==> config.mk <==
export PLATFORM = ihp-sg13g2
export DESIGN_NAME = wb_interconnect_nx
export DESIGN_NICKNAME = d
export VERILOG_FILES = /design/src/rtl/wb_interconnect_nx.sv
export SDC_FILE = /design/constraint.sdc
export NUM_CORES = 1
export LEC_CHECK = 0
export BUFFER_PORTS_ARGS = -buffer_cell sg13g2_buf_1
export CAP_MARGIN = 0
export CORE_MARGIN = 25
export CORE_UTILIZATION = 33
export CTS_BUF_LIST = sg13g2_buf_4 sg13g2_buf_8
export CTS_CLUSTER_SIZE = 7
export DETAILED_ROUTE_END_ITERATION = 16
export GPL_TIMING_DRIVEN = 0
export HOLD_SLACK_MARGIN = 0.08
export MAX_ROUTING_LAYER = Metal4
export PLACE_DENSITY = 0.79
export SYNTH_ARGS = -nofsm -noshare
export SYNTH_HDL_FRONTEND = slang
export SYNTH_SLANG_ARGS = --single-unit
==> constraint.sdc <==
create_clock -name wb_clk_i -period 1.55 [get_ports wb_clk_i]
set_clock_uncertainty 0.2 [all_clocks]
set_input_delay 0.31 -clock wb_clk_i [delete_from_list [all_inputs] [get_ports wb_clk_i]]
set_output_delay 0.31 -clock wb_clk_i [all_outputs]
set_load 0.02 [all_outputs]
==> src/rtl/wb_interconnect_nx.sv <==
// wb_interconnect_nx: single-master, N-slave Wishbone interconnect.
// It decodes the master address against base/mask pairs, with the lowest
// matching index winning. The selected slave is held for the whole
// transaction, and its data/ack/err are muxed back to the master.
// An unmapped access gets a one-cycle bus error. A slave that never answers
// is aborted by a watchdog. The first fault is latched in a sticky register.
module wb_interconnect_nx #(
    parameter int                       NUM_SLAVES     = 6,
    parameter logic [NUM_SLAVES*32-1:0] SLAVE_BASE     = {NUM_SLAVES{32'h0}},
    parameter logic [NUM_SLAVES*32-1:0] SLAVE_MASK     = {NUM_SLAVES{32'h0}},
    parameter int                       TIMEOUT_CYCLES = 255
) (
    input  logic                     wb_clk_i,
    input  logic                     wb_rst_i,
    input  logic [31:0]              m_adr_i,
    input  logic [31:0]              m_dat_i,
    output logic [31:0]              m_dat_o,
    input  logic                     m_we_i,
    input  logic [3:0]               m_sel_i,
    input  logic                     m_stb_i,
    input  logic                     m_cyc_i,
    output logic                     m_ack_o,
    output logic                     m_err_o,
    output logic [31:0]              s_adr_o,
    output logic [31:0]              s_dat_o,
    output logic                     s_we_o,
    output logic [3:0]               s_sel_o,
    output logic [NUM_SLAVES-1:0]    s_stb_o,
    output logic [NUM_SLAVES-1:0]    s_cyc_o,
    input  logic [NUM_SLAVES*32-1:0] s_dat_i,
    input  logic [NUM_SLAVES-1:0]    s_ack_i,
    input  logic [NUM_SLAVES-1:0]    s_err_i,
    input  logic                     fault_clr_i,
    output logic                     fault_valid_o,
    output logic [1:0]               fault_code_o,
    output logic [31:0]              fault_adr_o
);

    localparam int IDX_W = (NUM_SLAVES > 1) ? $clog2(NUM_SLAVES) : 1;
    localparam int CNT_W = (TIMEOUT_CYCLES > 0) ? $clog2(TIMEOUT_CYCLES + 1) : 1;
    localparam logic [CNT_W-1:0] CNT_LIMIT = CNT_W'(TIMEOUT_CYCLES);

    typedef enum logic [1:0] {
        ST_IDLE   = 2'd0,
        ST_ACTIVE = 2'd1,
        ST_ERR    = 2'd2
    } state_e;

    typedef enum logic [1:0] {
        FC_NONE      = 2'b00,
        FC_UNMAPPED  = 2'b01,
        FC_TIMEOUT   = 2'b10,
        FC_SLAVE_ERR = 2'b11
    } fault_code_e;

    state_e             state_q, state_d;
    logic [IDX_W-1:0]   idx_q, idx_d;
    logic [CNT_W-1:0]   cnt_q, cnt_d;
    logic               fault_valid_q, fault_valid_d;
    fault_code_e        fault_code_q, fault_code_d;
    logic [31:0]        fault_adr_q, fault_adr_d;

    logic               dec_hit;
    logic [IDX_W-1:0]   dec_idx;
    logic               fault_evt;
    fault_code_e        fault_evt_code;
    logic [31:0]        s_dat_arr [NUM_SLAVES];

    // Request qualifiers and payload go straight through to every slave.
    assign s_adr_o = m_adr_i;
    assign s_dat_o = m_dat_i;
    assign s_we_o  = m_we_i;
    assign s_sel_o = m_sel_i;

    for (genvar g = 0; g < NUM_SLAVES; g++) begin : g_unpack
        assign s_dat_arr[g] = s_dat_i[32*g +: 32];
    end

    // Address decode: scan from the top so the lowest matching index is the last one written.
    // NOTE: every signal driven here is given a default first, so no path leaves it unassigned and no latch is inferred.
    always_comb begin
        dec_hit = 1'b0;
        dec_idx = '0;
        for (int i = NUM_SLAVES - 1; i >= 0; i--) begin
            if ((m_adr_i & SLAVE_MASK[32*i +: 32]) == SLAVE_BASE[32*i +: 32]) begin
                dec_hit = 1'b1;
                dec_idx = IDX_W'(i);
            end
        end
    end

    // Transaction FSM: next state, watchdog, fault events and all bus outputs.
    always_comb begin
        state_d        = state_q;
        idx_d          = idx_q;
        cnt_d          = cnt_q;
        fault_evt      = 1'b0;
        fault_evt_code = FC_NONE;
        m_ack_o        = 1'b0;
        m_err_o        = 1'b0;
        m_dat_o        = '0;
        s_stb_o        = '0;
        s_cyc_o        = '0;
        case (state_q)
            ST_IDLE: begin
                if (m_cyc_i && m_stb_i) begin
                    if (dec_hit) begin
                        idx_d   = dec_idx;
                        cnt_d   = '0;
                        state_d = ST_ACTIVE;
                    end else begin
                        state_d        = ST_ERR;
                        fault_evt      = 1'b1;
                        fault_evt_code = FC_UNMAPPED;
                    end
                end
            end
            ST_ACTIVE: begin
                // Gating stb with cyc makes a master abort drop the slave strobe in the same cycle.
                s_stb_o[idx_q] = m_stb_i & m_cyc_i;
                s_cyc_o[idx_q] = m_cyc_i;
                m_dat_o        = s_dat_arr[idx_q];
                m_ack_o        = s_ack_i[idx_q];
                m_err_o        = s_err_i[idx_q];
                if (!m_cyc_i) begin
                    state_d = ST_IDLE;
                end else if (s_ack_i[idx_q] || s_err_i[idx_q]) begin
                    state_d = ST_IDLE;
                    if (s_err_i[idx_q]) begin
                        fault_evt      = 1'b1;
                        fault_evt_code = FC_SLAVE_ERR;
                    end
                end else if (TIMEOUT_CYCLES != 0) begin
                    cnt_d = cnt_q + 1'b1;
                    if (cnt_d == CNT_LIMIT) begin
                        state_d        = ST_ERR;
                        fault_evt      = 1'b1;
                        fault_evt_code = FC_TIMEOUT;
                    end
                end
            end
            ST_ERR: begin
                m_err_o = 1'b1;
                state_d = ST_IDLE;
            end
            default: state_d = ST_IDLE;
        endcase
    end

    // Sticky fault register: the first fault wins, and a new fault beats a coincident clear.
    always_comb begin
        fault_valid_d = fault_valid_q;
        fault_code_d  = fault_code_q;
        fault_adr_d   = fault_adr_q;
        if (fault_evt && (!fault_valid_q || fault_clr_i)) begin
            fault_valid_d = 1'b1;
            fault_code_d  = fault_evt_code;
            fault_adr_d   = m_adr_i;
        end else if (fault_clr_i) begin
            fault_valid_d = 1'b0;
            fault_code_d  = FC_NONE;
            fault_adr_d   = '0;
        end
    end

    // State, selected index, watchdog counter and fault register flops.
    // NOTE: sequential state uses non-blocking assignments so every flop samples pre-edge values.
    always_ff @(posedge wb_clk_i or negedge wb_rst_i) begin
        if (!wb_rst_i) begin
            state_q       <= ST_IDLE;
            idx_q         <= '0;
            cnt_q         <= '0;
            fault_valid_q <= 1'b0;
            fault_code_q  <= FC_NONE;
            fault_adr_q   <= '0;
        end else begin
            state_q       <= state_d;
            idx_q         <= idx_d;
            cnt_q         <= cnt_d;
            fault_valid_q <= fault_valid_d;
            fault_code_q  <= fault_code_d;
            fault_adr_q   <= fault_adr_d;
        end
    end

    assign fault_valid_o = fault_valid_q;
    assign fault_code_o  = fault_code_q;
    assign fault_adr_o   = fault_adr_q;

endmodule

==> parameters.txt <==
Parameter                              Value

Outcome
  Outcome    completed

Timing
  Final Setup Violations    0
  Pins over their fanout limit    0
  Maximum clock frequency    0.6731 GHz
  Final clock period utilization by the worst path    about 96%
  Hold Vio Cnt, Final    0
  Worst Hold Margin    roughly 0.11 ns
  Crit path time final    1.486 ns
  Count of pins over their slew limit    0
  Least-Margin Pin Slew    approximately 0.32 ns
  Smallest setup slack after layout    0.06428 ns
  Relative slew slack    between 80 and 90%
  Total Neg Setup Slack    0 ns

Synth
  Post-Syn Area per Cell    about 16 um2
  Number of distinct standard cells referenced by the synthesized netlist    26
  Mapped Cells    slightly above 300
  Number of synthesized register bits    44
  Netlist area before placement    roughly 4700 um2
  Synth area leader    sg13g2_dfrbpq_1
  Area contributors post-synth    sg13g2_dfrbpq_1 (46%), sg13g2_buf_1 (13%), sg13g2_mux2_1 (13%)
  Sequential share of the synthesized area    between 40% and 50%
  Area fraction of the dominant cell type after synthesis    45.55%
  Synth Warn #    1

Critical path
  Critical path arrival    roughly 1.4 ns
  Slowest cell on the critical path    sg13g2_dfrbpq_1
  RR Endpoint    fault_adr_o[27]$_DFFE_PN0P_
  Worst reg-to-reg setup slack    roughly 0.064 ns
  Cells on worst reg2reg path    7
  Worst-path fanout max    8
  Startpoint type of the worst setup path    register
  Cells along the critical path    nand4_1 > nor4_2 > a21oi_2 > buf_8 > buf_8 > buf_2 > mux2_1
  Worst path required time    approximately 1.5 ns
  Critical path endpoint category    register
  Classification of the worst setup path    reg2reg
  Critical path's most frequent cell    sg13g2_buf_8
  Crit path launch    cnt_q[2]$_DFFE_PN0P_
  Maximum single-stage delay on the critical path    between 0.2 and 0.25 ns
  Critical path capture point    fault_adr_o[27]$_DFFE_PN0P_
  Startpoint of the most critical register-to-register path    cnt_q[2]$_DFFE_PN0P_

Die
  Core area    13,950 um2
  Number of placement rows    31
  Die Wd    approximately 170 um
  Initial core utilization    roughly a third
  Well-tap cell count    0
  Boundary Pins    428
  Chip Height    about 170 um
  Area of the die    roughly 29,000 um2

Power
  IR drop worst, VDD    about 7.1 mV
  Power per unit of standard cell area    354.9 nW/um2
  Leakage power    between 400 and 500 nW

Finish
  Layout Cell Area excl Fill    ~7400 um2
  Count of antenna diodes in the layout    0
  Share of post-route cells with drive strength above 1    under 10%
  Filler instances    roughly 800
  Area grow syn2layout    56.33%
  Final nets    between 800 and 900
  Post-Route Utilization    a little over half

Clock network
  Worst-case clock buffer depth    2
  CTS sink cnt    44
  TritonCTS buffer count    9
  Clock edge transition at the registers on the reported setup and hold paths    0.05 ns
  Clock root buffer    sg13g2_buf_4
  Clock latency at the later pin of the worst-skew pair    0.23 ns
  Htree depth    3
  TritonCTS clock tree    done

Route
  Via total after detailed routing    2,777
  Iter 0 DRT Violations    63
  Count of TritonRoute iterations in the first routing pass    4
  Antenna Nets Post-Route    0
  DRC violation count after routing    0
  Via/cell ratio    roughly 4.7
  Drt total wl    between 15,000 and 20,000 um
  Average wire per cell in the routed design    about 30 um

GRT
  Most Crowded Layer GR    Metal2
  Largest net degree at the start of global routing    9
  Grt Metal4 use    0.09413%
  Routing usage on Metal3    a little over an eighth
  First-pass GRT wire length    around 24,000 um
  Antenna violations before repair    0
  Metal2 Track Usage GR    18.78%
  Global route overflow    0
  Number of global-route vias before repair    2,962
  Tot GR Track Use    10.99%

Placed design
  Post-Place Setup Slack    -0.3211 ns
  Port buffer count    around 210
  Total half-perimeter wirelength after legalization and detailed placement    roughly 15,000 um
  Routability congestion estimate    0.8562
  Standard cell area after detailed placement    6452 um2

Hold path
  HP Class    in2reg

Flow run
  Max Cap Viol    0
-- synthesized netlist by cell type --
master                 n
sg13g2_or2_1           2
sg13g2_nor2_1          9
sg13g2_dlygate4sd2_1   3
sg13g2_buf_1          86
sg13g2_nor4_2          1
sg13g2_nand4_1         1
sg13g2_mux2_1         34
sg13g2_o21ai_1         3
sg13g2_mux2_2          3
sg13g2_nor3_1          6
sg13g2_a21oi_2         1
sg13g2_a21o_1          1
sg13g2_and2_1         35
sg13g2_and4_1          1
sg13g2_nor2b_1        40
sg13g2_buf_8           3
sg13g2_nand2_1         7
sg13g2_tielo           1
sg13g2_nor4_1          2
sg13g2_or3_1           1
sg13g2_a22oi_1         1
sg13g2_buf_4           1
sg13g2_nand2b_1        7
sg13g2_inv_1           6
sg13g2_a21oi_1         3
sg13g2_dfrbpq_1       44
-- timing repair --
action                     4_1_cts  5_1_grt
setup buffers                    5        2
resized for setup               49        3
hold buffers                    17       12
setup endpoints to repair       64       45
hold endpoints to repair        17       12
pin swaps                        3        0
-- area by class of cell --
type                    instances  area (um2)  share of cell area (%)
plain buffers                  92       787.5                   10.65
clock buffers                   9       130.6                   1.766
clock inverters                 4       21.77                  0.2943
inverters                       6       32.66                  0.4415
multi-input cells             158        1794                   24.26
flip-flops and latches         44        2157                   29.16
tie cells                      10       72.58                  0.9811
repair buffers                264        2400                   32.45
-- registers in the layout, summed over array words and instances, names as in the netlist --
register,flops
fault_adr_o,32
cnt_q,8
fault_code_o,2
state_q,2
-- worst min-delay path by stage --
stage,endpoint,start,cells after the start,slack (ns)
after global routing,fault_adr_o[9]$_DFFE_PN0P_,m_adr_i[9],2,0.09
after CTS,fault_adr_o[6]$_DFFE_PN0P_,m_adr_i[6],2,0.08
final,fault_adr_o[9]$_DFFE_PN0P_,m_adr_i[9],2,0.11
after floorplan,cnt_q[0]$_DFFE_PN0P_,cnt_q[0]$_DFFE_PN0P_,2,0.1
after global placement,cnt_q[0]$_DFFE_PN0P_,cnt_q[0]$_DFFE_PN0P_,2,0.11
after detailed placement,cnt_q[0]$_DFFE_PN0P_,cnt_q[0]$_DFFE_PN0P_,2,0.13
-- power by group --
part           internal [mW]  switching, mW
Combinational          0.257          0.283
Clock                  0.221          0.256
Sequential              1.59         0.0155
Total                   2.07          0.555
-- placed cells by master (no fill, tap or decap) --
cell / synthesis / routed
sg13g2_or2_1: 2 / 2
sg13g2_nor3_1: 6 / 5
sg13g2_tielo: 1 / 10
sg13g2_nor2b_1: 40 / 39
sg13g2_dlygate4sd3_1: 0 / 29
sg13g2_mux2_1: 34 / 34
sg13g2_or3_1: 1 / 1
sg13g2_nor4_2: 1 / 1
sg13g2_nand2_1: 7 / 7
sg13g2_and4_1: 1 / 1
sg13g2_nor4_1: 2 / 2
sg13g2_a21oi_1: 3 / 3
sg13g2_nor2_1: 9 / 9
sg13g2_mux2_2: 3 / 3
sg13g2_nor3_2: 0 / 1
sg13g2_a22oi_1: 1 / 1
sg13g2_buf_8: 3 / 17
sg13g2_nand4_1: 1 / 1
sg13g2_o21ai_1: 3 / 3
sg13g2_a21o_1: 1 / 1
sg13g2_dfrbpq_1: 44 / 43
sg13g2_and2_1: 35 / 35
sg13g2_dlygate4sd2_1: 3 / 3
sg13g2_a21oi_2: 1 / 1
sg13g2_nor2b_2: 0 / 1
sg13g2_inv_1: 6 / 10
sg13g2_buf_4: 1 / 9
sg13g2_dfrbpq_2: 0 / 1
sg13g2_nand2b_1: 7 / 7
sg13g2_buf_2: 0 / 23
sg13g2_buf_1: 86 / 284
-- worst max-delay path, delay by kind of cell (launching register included) --
family                 cells  cell delay [ns]
AOI/OAI and AO/OA          1             0.11
buffers and inverters      3             0.32
DFF                        1             0.23
muxes                      1             0.16
and+or+nand+nor            2             0.36
-- routing by layer --
metal,vias up,routed length [um],part of all wire [%]
Metal2,1257,9445,53
Metal5,-,0,0
Metal1,1480,-,-
Metal3,40,8239,46
Metal4,0,201,1.1
-- kinds of logic after synthesis --
family / share of synthesized area [%]
AND/OR/NAND/NOR: 21.43
flip-flops: 45.55
AO/OA/AOI/OAI: 1.955
buffers and inverters: 16.60
multiplexers: 14.30
other: 0.1534
-- per-stage QoR --
stage	power, mW	instances
2_1_floorplan	1.885	311
6_report	2.625	587
5_1_grt	2.729	587
3_3_place_gp	2.065	520
3_5_place_dp	2.082	539
4_1_cts	2.631	574
(Power assumes the default switching activity.)
